### src/rtl/demux_pkg.sv
// Shared constants and FSM state type for the 1-to-16 demultiplexer.
package demux_pkg;

    localparam int unsigned NUM_CH = 16;
    localparam int unsigned DATA_W = 16;
    localparam int unsigned CH_W   = 4;

    typedef enum logic {
        IDLE  = 1'b0,
        CLEAR = 1'b1
    } state_e;

endpackage

### src/rtl/demux_chreg.sv
// One demux channel: data register with load, synchronous clear and async reset.
module demux_chreg
    import demux_pkg::*;
#(
    parameter int unsigned WIDTH = DATA_W
) (
    input  logic             clk,
    input  logic             rst,
    input  logic             load_i,
    input  logic             clr_i,
    input  logic [WIDTH-1:0] d_i,
    output logic [WIDTH-1:0] q_o
);

    logic [WIDTH-1:0] data_q;
    logic [WIDTH-1:0] data_d;

    always_comb begin
        data_d = data_q;
        if (clr_i) begin
            data_d = '0;
        end else if (load_i) begin
            data_d = d_i;
        end
    end

    always_ff @(posedge clk or posedge rst) begin
        if (rst) begin
            data_q <= '0;
        end else begin
            data_q <= data_d;
        end
    end

    assign q_o = data_q;

endmodule

### src/rtl/demux_1to16.sv
// 1-to-16 registered demultiplexer with auto-increment pointer and sequential clear.
// Optional macro DEMUX_WRITTEN_FLAGS_EN adds per-channel written flags and all_written.
module demux_1to16
    import demux_pkg::*;
(
    input  logic              clk,
    input  logic              res,
    input  logic [DATA_W-1:0] in,
    input  logic [CH_W-1:0]   sel,
    input  logic              wr_en,
    input  logic              auto,
    input  logic              clr,
    output logic [DATA_W-1:0] outA,
    output logic [DATA_W-1:0] outB,
    output logic [DATA_W-1:0] outC,
    output logic [DATA_W-1:0] outD,
    output logic [DATA_W-1:0] outE,
    output logic [DATA_W-1:0] outF,
    output logic [DATA_W-1:0] outG,
    output logic [DATA_W-1:0] outH,
    output logic [DATA_W-1:0] outI,
    output logic [DATA_W-1:0] outJ,
    output logic [DATA_W-1:0] outK,
    output logic [DATA_W-1:0] outL,
    output logic [DATA_W-1:0] outM,
    output logic [DATA_W-1:0] outN,
    output logic [DATA_W-1:0] outO,
    output logic [DATA_W-1:0] outP,
    output logic              ready,
    output logic [CH_W-1:0]   ptr,
    output logic              frame_done
`ifdef DEMUX_WRITTEN_FLAGS_EN
    ,
    output logic [NUM_CH-1:0] written,
    output logic              all_written
`endif
);

    state_e            state_q, state_d;
    logic [CH_W-1:0]   ptr_q, ptr_d;
    logic [CH_W-1:0]   clr_idx_q, clr_idx_d;
    logic              frame_done_q, frame_done_d;
    logic              wr_acc;
    logic [CH_W-1:0]   dest;
    logic [NUM_CH-1:0] ch_load;
    logic [NUM_CH-1:0] ch_clr;
    logic [DATA_W-1:0] ch_q [NUM_CH];

    // clr wins over a simultaneous write, so a write is only accepted when clr is low
    assign wr_acc = (state_q == IDLE) && wr_en && !clr;
    assign dest   = auto ? ptr_q : sel;

    always_comb begin
        state_d      = state_q;
        ptr_d        = ptr_q;
        clr_idx_d    = clr_idx_q;
        frame_done_d = 1'b0;
        unique case (state_q)
            IDLE: begin
                if (clr) begin
                    state_d   = CLEAR;
                    clr_idx_d = '0;
                end else if (wr_en && auto) begin
                    ptr_d        = ptr_q + CH_W'(1);
                    frame_done_d = (ptr_q == CH_W'(NUM_CH - 1));
                end
            end
            CLEAR: begin
                clr_idx_d = clr_idx_q + CH_W'(1);
                if (clr_idx_q == CH_W'(NUM_CH - 1)) begin
                    state_d = IDLE;
                    ptr_d   = '0;
                end
            end
            default: state_d = IDLE;
        endcase
    end

    always_ff @(posedge clk or posedge res) begin
        if (res) begin
            state_q      <= IDLE;
            ptr_q        <= '0;
            clr_idx_q    <= '0;
            frame_done_q <= 1'b0;
        end else begin
            state_q      <= state_d;
            ptr_q        <= ptr_d;
            clr_idx_q    <= clr_idx_d;
            frame_done_q <= frame_done_d;
        end
    end

    for (genvar n = 0; n < NUM_CH; n++) begin : g_ch
        assign ch_load[n] = wr_acc && (dest == CH_W'(n));
        assign ch_clr[n]  = (state_q == CLEAR) && (clr_idx_q == CH_W'(n));

        demux_chreg #(
            .WIDTH(DATA_W)
        ) u_chreg (
            .clk    (clk),
            .rst    (res),
            .load_i (ch_load[n]),
            .clr_i  (ch_clr[n]),
            .d_i    (in),
            .q_o    (ch_q[n])
        );
    end

`ifdef DEMUX_WRITTEN_FLAGS_EN
    logic [NUM_CH-1:0] written_q, written_d;

    always_comb begin
        written_d = written_q;
        for (int unsigned i = 0; i < NUM_CH; i++) begin
            if (ch_clr[i]) begin
                written_d[i] = 1'b0;
            end else if (ch_load[i]) begin
                written_d[i] = 1'b1;
            end
        end
    end

    always_ff @(posedge clk or posedge res) begin
        if (res) begin
            written_q <= '0;
        end else begin
            written_q <= written_d;
        end
    end

    assign written     = written_q;
    assign all_written = &written_q;
`endif

    assign ready      = (state_q == IDLE);
    assign ptr        = ptr_q;
    assign frame_done = frame_done_q;

    assign outA = ch_q[0];
    assign outB = ch_q[1];
    assign outC = ch_q[2];
    assign outD = ch_q[3];
    assign outE = ch_q[4];
    assign outF = ch_q[5];
    assign outG = ch_q[6];
    assign outH = ch_q[7];
    assign outI = ch_q[8];
    assign outJ = ch_q[9];
    assign outK = ch_q[10];
    assign outL = ch_q[11];
    assign outM = ch_q[12];
    assign outN = ch_q[13];
    assign outO = ch_q[14];
    assign outP = ch_q[15];

endmodule
### config.mk
export PLATFORM = asap7
export DESIGN_NAME = demux_1to16
export DESIGN_NICKNAME = d
export VERILOG_FILES = /design/src/rtl/demux_pkg.sv /design/src/rtl/demux_chreg.sv /design/src/rtl/demux_1to16.sv
export SDC_FILE = /design/constraint.sdc
export NUM_CORES = 1
export LEC_CHECK = 0
export ABC_AREA = 1
export BUFFER_PORTS_ARGS = -buffer_cell BUFx2_ASAP7_75t_R
export CELL_PAD_IN_SITES_DETAIL_PLACEMENT = 1
export CELL_PAD_IN_SITES_GLOBAL_PLACEMENT = 2
export CORE_MARGIN = 0.75
export CORE_UTILIZATION = 42
export CORNER = TC
export DETAILED_ROUTE_END_ITERATION = 8
export PLACE_DENSITY_LB_ADDON = 0.1
export RECOVER_POWER = 50
export SYNTH_ARGS = -nofsm -noshare
export SYNTH_HDL_FRONTEND = slang
export SYNTH_SLANG_ARGS = --single-unit
### constraint.sdc
# times in ps, capacitances in fF
create_clock -name clk -period 1685 [get_ports clk]
set_input_delay 252.75 -clock clk [delete_from_list [all_inputs] [get_ports clk]]
set_output_delay 252.75 -clock clk [all_outputs]
set_load 0.5 [all_outputs]
==> flow_metrics.env, run 1 <==
export IMPL_cts_resized=0
export IMPL_path_class="in2async"
export IMPL_vias=13900
export IMPL_core_area_um2=482
export IMPL_fmax_mhz=1180
export IMPL_cts_tree="done"
export IMPL_period_minus_slack_ps=844
export IMPL_skew_ps=5.50
export IMPL_cts_max_level=1
export IMPL_regArea_um2=101
export IMPL_endpoint_kind="asynchronous set/reset pin"
export IMPL_synthCells=1267
export IMPL_setup_worst_path_start="res"
export IMPL_grt_max_degree=138
export IMPL_clk_latency_ps=85
export IMPL_portBuffers=286
export IMPL_swShare_pct=41.1
export IMPL_power_frac_clock_pct=32.7
export IMPL_final_cell_area_um2=241
export IMPL_cts_sinks=266
export IMPL_yosys_cell_types_count=26
export IMPL_initial_core_util_pct=42.3
export IMPL_setup_violations=0
export IMPL_holdCritPathClass="reg2reg"
export IMPL_drv_cap=2
export IMPL_cts_buffers_inserted=17
export IMPL_synth_comb_area_leader="simple AND/OR/NAND/NOR gates"
export IMPL_outcome="complete, but fails checks"
export IMPL_cp_data_arrival_time_ps=959
export IMPL_ir_worst_vdd_mv=1.03
export IMPL_drc=0
export IMPL_die_h_um=23.5
export IMPL_fin_nets=1773
export IMPL_routed_wl_um=5300
export IMPL_hp_start="g_ch[15].u_chreg.q_o[10]"
export IMPL_num_rows=81
export IMPL_viasPerCell=7.23
export IMPL_fillerInstances=3121
export IMPL_antennaDiodeCount=0
export IMPL_place_area_um2=234
export IMPL_dpl_hpwl_um=3640
export IMPL_internal_power_uw=263
export IMPL_first_pass_iters=5
export IMPL_drive_above_1_share_pct=19.7
export IMPL_gr_usage_all_layers_pct=11.5
export IMPL_avgSynthCellArea_um2=0.161
export IMPL_synthXorXnorAreaFrac_pct=0.0786
export IMPL_ios=287
export IMPL_cts_root_buffer="BUFx8"
export IMPL_place_congestion=0.534
export IMPL_required_ps=1800
export IMPL_critPathLaunchType="input port"
export IMPL_multi_input_area_um2=82.5
export IMPL_slew_headroom_pct=-125
export IMPL_globalRouteOverflowTotal=0
export IMPL_p_per_area_mw_per_mm2=1850
export IMPL_cts_setup_buffers=0
export IMPL_antenna_left=0
export IMPL_synth_fa_ha_area_share_pct=0
export IMPL_area_delta_synth_final_pct=18.1
export IMPL_synth_compound_area_share_pct=16.4
export IMPL_r2r_start="state_q"
export IMPL_yosys_area_share_simple_pct=23.9
export IMPL_p_comb_share_pct=30.4
export IMPL_rsz0062_at_grt="false"
export IMPL_leakage_uw=0.180
export IMPL_drtIter0Drc=249
export IMPL_p_seq_share_pct=36.9
export IMPL_die_area_um2=554
export IMPL_ctsLongestPathBuffers=3
export IMPL_violations="capacitance limit, slew limit"
export IMPL_grt_pass1_vias=12700
export IMPL_synth_warnings=1
export IMPL_period_share_pct=50.1
export IMPL_p_sw_uw=184
export IMPL_hold_viol_final=0
export IMPL_slew_viol_final=215
export IMPL_hold_buffers=0
export IMPL_dieWidth_um=23.5
export IMPL_clk_pin_slew_ps=17
export IMPL_syn_area_um2=204
export IMPL_avgRoutedWirePerCell_um=2.76
export IMPL_tightest_slew_ps=721
export IMPL_synth_seq_area_share_pct=49.4
export IMPL_grt_pass1_wl_um=7920
export IMPL_crit_fanout=137
export IMPL_ys_ff_latch=266
export IMPL_fin_setup_tns_ps=0
==> kinds of logic after synthesis <==
logic type	count (synthesis)
AOI/OAI and AO/OA	289
xor gates and xnor gates	1
buffers and inverters	380
DFF	266
other	1
and+or+nand+nor	330
==> flip-flops by register name, indices dropped and copies added (netlist names) <==
signal,cells
g_ch.u_chreg.q_o,256
clr_idx_q,4
ptr,4
frame_done,1
state_q,1
==> metrics by stage <==
stage                     cells  setup WS, ps  util, %  hold slack [ps]  power, uW
final                      1920           841     50.0             56.1        447
after CTS                  1919          1103     50.0             56.8        450
after global routing       1920           800     50.0             57.6        464
after floorplan            1532           698        -             54.9        271
after detailed placement   1890          1017     48.6             57.0        305
after global placement     1890          1018     48.6             56.8        304
==> power groups by stage <==
stage               combinational, uW  clock (uW)  sequential (uW)
global route                      144         153              166
finish                            136         146              165
floorplan                         108           0              163
detailed placement                138           0              168
global placement                  137           0              167
CTS                               138         148              165
==> critical path, stage by stage <==
cell and delay [ps]:
BUFx2 15, INVx1 258, BUFx2 316
==> layer usage <==
metal / GRT usage [%] / vias up / wire, um
M1: - / 4692 / -
M2: 28.0 / 8186 / 2120
M3: 23.2 / 802 / 2590
M4: 3.03 / 198 / 445
M5: 2.03 / 2 / 147
M6: 0 / 0 / 0
M7: 0 / - / 0
==> synth_stat cells (all sizes together) <==
| cell type | n | area, um^2 |
|---|---|---|
| OR3 | 5 | 0.437 |
| DFFASRHQN | 266 | 101 |
| AOI22 | 1 | 0.146 |
| OAI21 | 279 | 32.5 |
| TIEHI | 1 | 0.0437 |
| AND2 | 7 | 0.612 |
| AO32 | 1 | 0.117 |
| NAND3 | 259 | 41.5 |
| XOR2 | 1 | 0.160 |
| OR4 | 2 | 0.204 |
| OA21 | 2 | 0.204 |
| AO21 | 6 | 0.525 |
| INV | 278 | 12.2 |
| BUF | 102 | 8.38 |
| AND3 | 3 | 0.262 |
| NOR3 | 7 | 1.39 |
| NOR2 | 19 | 1.90 |
| NAND2 | 28 | 2.51 |
==> cell usage in the layout (no fill, tap or decap), drive strengths merged <==
cell type	Yosys	final
XOR2	1	1
AO32	1	1
NAND2	28	28
OR4	2	2
NOR2	19	19
TIEHI	1	266
AO21	6	6
OR3	5	5
DFFASRHQN	266	266
AOI22	1	1
OA21	2	2
INV	278	282
NOR3	7	7
OAI21	279	279
BUF	102	324
AND3	3	3
AND2	7	7
NAND3	259	259
==> path summary, 6_finish.rpt <==
kind,to,cells after the start,slack [ps]
worst max register to register,g_ch[15].u_chreg.q_o[7],5,1164
worst max-delay path,g_ch[10].u_chreg.q_o[2],3,841
max in group clk,g_ch[15].u_chreg.q_o[7],7,1100
min in group asynchronous,g_ch[9].u_chreg.q_o[13],2,337
worst min-delay path,g_ch[15].u_chreg.q_o[10],1,56
worst min register to register,g_ch[15].u_chreg.q_o[10],1,56
==> final cells by class <==
cell class | count | area share [%]
sequential | 266 | 41.8
multi-input combinational | 620 | 34.2
timing repair buffer | 299 | 9.33
inverter | 278 | 5.05
tie | 266 | 4.83
clock buffer | 25 | 2.61
tap | 162 | 1.96
clock inverter | 4 | 0.133
Note: power is estimated with default switching activity, not from simulation.
==> run 2, diff against run 1 <==
ABC_AREA = 0   (was 1)
CORE_UTILIZATION = 38   (was 42)
clock period = 810 ps   (was 1685 ps; I/O delays follow)
==> flow_metrics.env, run 2 <==
export IMPL_outcome="complete, but fails checks"
export IMPL_violations="capacitance limit, slew limit"
export IMPL_routed_wl_um=6170
export IMPL_leakage_uw=0.189
export IMPL_fin_setup_tns_ps=0
export IMPL_ios=287
export IMPL_hold_viol_final=0
export IMPL_synth_most_common_cell="DFFASRHQNx1"
export IMPL_antenna_left=0
export IMPL_drive_above_1_share_pct=22.8
export IMPL_internal_power_uw=509
export IMPL_wl_m3_um=3010
export IMPL_antennaDiodeCount=0
export IMPL_cts_tree="done"
export IMPL_dieWidth_um=24.7
export IMPL_yosys_cell_types_count=33
export IMPL_cts_buffers_inserted=17
export IMPL_ys_top_cells_by_count="266 x DFFASRHQNx1, 264 x INVx1, 215 x NOR2x1"
export IMPL_synth_warnings=1
export IMPL_clk_pin_slew_ps=16
export IMPL_avgRoutedWirePerCell_um=2.93
export IMPL_drc=0
export IMPL_fin_nets=1953
export IMPL_period_share_pct=73.1
export IMPL_synth_ff_type="DFFASRHQNx1"
export IMPL_ir_worst_vdd_mv=1.47
export IMPL_layout_commonest_cell="BUFx2"
export IMPL_rsz0062_at_grt="false"
export IMPL_crit_fanout=96
export IMPL_fillerInstances=3528
export IMPL_cp_data_arrival_time_ps=698
export IMPL_cts_sinks=266
export IMPL_drtIter0Drc=364
export IMPL_tightest_slew_ps=528
export IMPL_regArea_um2=101
export IMPL_p_comb_share_pct=27.8
export IMPL_area_delta_synth_final_pct=16.5
export IMPL_initial_core_util_pct=38.5
export IMPL_place_congestion=0.553
export IMPL_final_cell_mix="291 x BUFx2, 266 x DFFASRHQNx1, 266 x TIEHIx1, 265 x INVx1, 215 x NOR2x1"
export IMPL_yosysTopAreaCell="DFFASRHQNx1"
export IMPL_swShare_pct=39.5
export IMPL_die_h_um=24.7
export IMPL_ff2ff_path_depth=6
export IMPL_syn_area_um2=205
export IMPL_drv_cap=1
export IMPL_p_seq_share_pct=36.3
export IMPL_ctsLongestPathBuffers=3
export IMPL_multi_input_area_um2=81.0
export IMPL_portBuffers=286
export IMPL_wl_m2_um=2470
export IMPL_power_frac_clock_pct=35.9
export IMPL_cts_max_level=1
export IMPL_globalRouteOverflowTotal=0
export IMPL_path_class="in2async"
export IMPL_core_area_um2=533
export IMPL_power_uw=840
export IMPL_critPathLaunchType="input port"
export IMPL_setup_violations=0
export IMPL_die_area_um2=612
export IMPL_period_minus_slack_ps=592
export IMPL_clk_latency_ps=85
export IMPL_synthArstFlopShare_pct=100
export IMPL_avgSynthCellArea_um2=0.139
export IMPL_num_rows=85
export IMPL_gr_usage_all_layers_pct=11.9
export IMPL_grt_max_degree=156
export IMPL_holdCritPathClass="in2reg"
export IMPL_required_ps=916
export IMPL_cts_setup_buffers=0
export IMPL_slew_viol_final=57
export IMPL_grt_pass1_wl_um=9030
export IMPL_holdPathStages=3
export IMPL_ys_ff_latch=266
export IMPL_grt_pass1_vias=14300
export IMPL_cts_resized=0
export IMPL_viasPerCell=7.48
export IMPL_synth_area_top_cells="DFFASRHQNx1 49%, NOR2x1 9.2%, AO21x1 7.9%"
export IMPL_slew_headroom_pct=-65.0
export IMPL_cts_root_buffer="BUFx8"
export IMPL_vias=15800
export IMPL_synth_seq_area_share_pct=49.1
export IMPL_p_sw_uw=332
export IMPL_route_m4_wl_um=539
export IMPL_dpl_hpwl_um=3910
export IMPL_synth_top_cell_area_share_pct=49.1
export IMPL_synthCells=1479
export IMPL_endpoint_kind="asynchronous set/reset pin"
export IMPL_largest_reg_flops=256
export IMPL_hold_buffers=0
export IMPL_fmax_mhz=1690
export IMPL_skew_ps=7.03
export IMPL_first_pass_iters=4
export IMPL_p_per_area_mw_per_mm2=3510
## run 2: cell types whose count changed after synthesis, sizes merged, moves of 48 or more
cell	change
OAI21	-278
AO21	+256
NAND3	-250
NOR2	+198
AND4	+149
AND3	+74
AOI211	+48
## run 2: cell type report
type                    instances  share of cell area (%)
well taps                     170                    2.07
flip-flops and latches        266                    42.2
repair buffers                299                    9.35
tie cells                     266                    4.86
multi-input cells             807                    33.9
clock inverters                 3                  0.0914
inverters                     271                    5.01
clock buffers                  25                    2.59
## run 2: routing by layer
metal | GRT usage, % | part of all wire, %
M5 | 2.01 | 2.5
M4 | 2.50 | 8.7
M3 | 23.9 | 49
M7 | 0 | 0
M6 | 0 | 0
M2 | 29.7 | 40
## run 2: cells by family (layout without fill, tap and decap cells)
logic type	Yosys count	after routing	share of synthesized area, %
simple gates	485	485	22.9
flops	266	266	49.1
other cells	1	266	0.0213
xor+xnor	1	1	0.0781
compound gates	321	321	16.5
buf+inv	405	598	11.4
## run 2: metrics by stage
stage | cell area (um^2) | hold WS [ps] | std cells | utilization, % | setup WS [ps]
3_5_place_dp | 232 | 71.2 | 2077 | 43.6 | 330
4_1_cts | 239 | 52.0 | 2105 | 44.8 | 325
5_1_grt | 239 | 62.3 | 2107 | 44.9 | 204
2_1_floorplan | 217 | 67.6 | 1744 | - | 329
3_3_place_gp | 232 | 70.0 | 2077 | 43.6 | 334
6_report | 239 | 67.3 | 2107 | 44.9 | 218
## run 2: worst paths after layout
path / start / end / slack, ps
max: res / g_ch[15].u_chreg.q_o[7] / 218
min: clr / clr_idx_q[1] / 67
max reg2reg: state_q / g_ch[3].u_chreg.q_o[9] / 290
min reg2reg: ptr[0] / ptr[0] / 71
max in group clk: state_q / g_ch[3].u_chreg.q_o[9] / 290
min in group asynchronous: res / g_ch[6].u_chreg.q_o[0] / 167
## run 2: power by group through the flow
stage | Clock, uW | Combinational [uW] | Sequential [uW]
2_1_floorplan | 0 | 193 | 300
3_3_place_gp | 0 | 232 | 311
6_report | 301 | 234 | 305
4_1_cts | 303 | 234 | 306
3_5_place_dp | 0 | 234 | 311
5_1_grt | 314 | 247 | 307
## run 2: critical path: stages
cell and delay, ps:
BUFx2 15, INVx1 201, BUFx2 163, BUFx24 80
==> run 3, diff against run 2 <==
CORE_UTILIZATION = 34   (was 38)
clock period = 500 ps   (was 810 ps; I/O delays follow)
==> flow_metrics.env, run 3 (same netlist as run 2, synthesis figures left out) <==
export IMPL_period_minus_slack_ps=412
export IMPL_dpl_hpwl_um=4180
export IMPL_drc=0
export IMPL_hold_viol_final=0
export IMPL_antennaDiodeCount=0
export IMPL_holdCritPathClass="in2async"
export IMPL_die_area_um2=680
export IMPL_cts_setup_buffers=0
export IMPL_gr_usage_all_layers_pct=11.1
export IMPL_die_h_um=26.1
export IMPL_grt_pass1_wl_um=9220
export IMPL_largest_reg_flops=256
export IMPL_layout_commonest_cell="BUFx2"
export IMPL_first_pass_iters=3
export IMPL_outcome="complete, but fails checks"
export IMPL_cts_max_level=1
export IMPL_dieWidth_um=26.1
export IMPL_path_class="reg2reg"
export IMPL_fin_nets=1969
export IMPL_required_ps=563
export IMPL_drv_cap=0
export IMPL_vias=15900
export IMPL_hold_buffers=0
export IMPL_cp_data_arrival_time_ps=475
export IMPL_dpl_worst_slack_ps=117
export IMPL_grt_pass1_vias=14400
export IMPL_period_share_pct=82.4
export IMPL_place_congestion=0.550
export IMPL_skew_ps=9.52
export IMPL_clk_pin_slew_ps=17
export IMPL_drive_above_1_share_pct=23.4
export IMPL_core_area_um2=596
export IMPL_tightest_slew_ps=360
export IMPL_fin_setup_tns_ps=0
export IMPL_regToRegEndpoint="g_ch[9].u_chreg.q_o[0]"
export IMPL_initial_core_util_pct=34.5
export IMPL_fmax_mhz=2430
export IMPL_leakage_uw=0.191
export IMPL_setup_violations=0
export IMPL_endpoint_kind="register"
export IMPL_cts_resized=0
export IMPL_slew_headroom_pct=-12.6
export IMPL_final_cell_mix="295 x BUFx2, 266 x DFFASRHQNx1, 266 x TIEHIx1, 264 x INVx1, 215 x NOR2x1"
export IMPL_p_per_area_mw_per_mm2=5630
export IMPL_ff2ff_path_depth=5
export IMPL_critPathLaunchType="register"
export IMPL_r2r_slack_ps=88
export IMPL_fin_ws_ps=88.0
export IMPL_globalRouteOverflowTotal=0
export IMPL_cts_root_buffer="BUFx8"
export IMPL_clk_latency_ps=87
export IMPL_avgRoutedWirePerCell_um=3.02
export IMPL_cts_sinks=266
export IMPL_area_delta_synth_final_pct=17.2
export IMPL_portBuffers=286
export IMPL_num_rows=90
export IMPL_slew_viol_final=102
export IMPL_grt_max_degree=77
export IMPL_fillerInstances=3746
export IMPL_ir_worst_vdd_mv=2.70
export IMPL_whs_ps=1.53
export IMPL_crit_fanout=70
export IMPL_rsz0062_at_grt="false"
export IMPL_routed_wl_um=6440
export IMPL_cts_tree="done"
export IMPL_ctsLongestPathBuffers=3
export IMPL_r2r_start="state_q"
export IMPL_drtIter0Drc=440
export IMPL_violations="slew limit"
export IMPL_cts_buffers_inserted=17
export IMPL_viasPerCell=7.48
export IMPL_antenna_left=0
export IMPL_ios=287
==> run 3: cell count changes in the layout (fill, tap and decap cells not counted) <==
cell,delta
INVx4,+2
BUFx3,+7
BUFx2,+4
BUFx24,-1
BUFx6f,+7
INVx1,-1
INVx3,-3
INVx8,+1
BUFx10,-2
==> run 3: where the power goes <==
group	switching, uW	internal [uW]	total (uW)
Clock	230	244	474
Combinational	263	127	390
Sequential	49.5	442	491
Total	542	813	1360
==> run 3: metal layers <==
| metal | track usage [%] | wire length [um] |
|---|---|---|
| M2 | 27.7 | 2680 |
| M3 | 22.7 | 3130 |
| M4 | 2.06 | 481 |
| M5 | 1.77 | 146 |
| M6 | 0 | 0 |
| M7 | 0 | 0 |
==> run 3: critical path: stages (launching register included) <==
cell	delay, ps
DFFASRHQNx1	64
BUFx2	43
AND3x1	35
AND3x4	75
NAND3x1	106
AO21x1	32
==> run 3: metrics by stage <==
step / power [uW] / utilization, % / cell area [um^2] / cells
6_report: 1360 / 40.4 / 241 / 2131
5_1_grt: 1400 / 40.4 / 241 / 2131
4_1_cts: 1360 / 40.4 / 241 / 2131
3_5_place_dp: 894 / 39.4 / 235 / 2105
3_3_place_gp: 892 / 39.4 / 235 / 2105
2_1_floorplan: 799 / - / 217 / 1744
==> run 3: worst max path at each step <==
stage,cells after the start,startpoint,to
6_report,5,state_q,g_ch[9].u_chreg.q_o[0]
2_1_floorplan,1,res,clr_idx_q[0]
4_1_cts,6,state_q,g_ch[9].u_chreg.q_o[3]
3_3_place_gp,7,clr,g_ch[9].u_chreg.q_o[3]
5_1_grt,5,state_q,g_ch[9].u_chreg.q_o[0]
3_5_place_dp,6,auto,g_ch[10].u_chreg.q_o[9]
==> run 3: cell type report <==
type,instances,area (um^2),share of cell area [%]
flip-flops and latches,266,101,41.9
multi-input cells,807,81.0,33.7
repair buffers,315,23.8,9.88
inverters,271,12.1,5.02
tie cells,266,11.6,4.84
clock buffers,24,5.86,2.44
well taps,180,5.25,2.18
clock inverters,2,0.175,0.0727
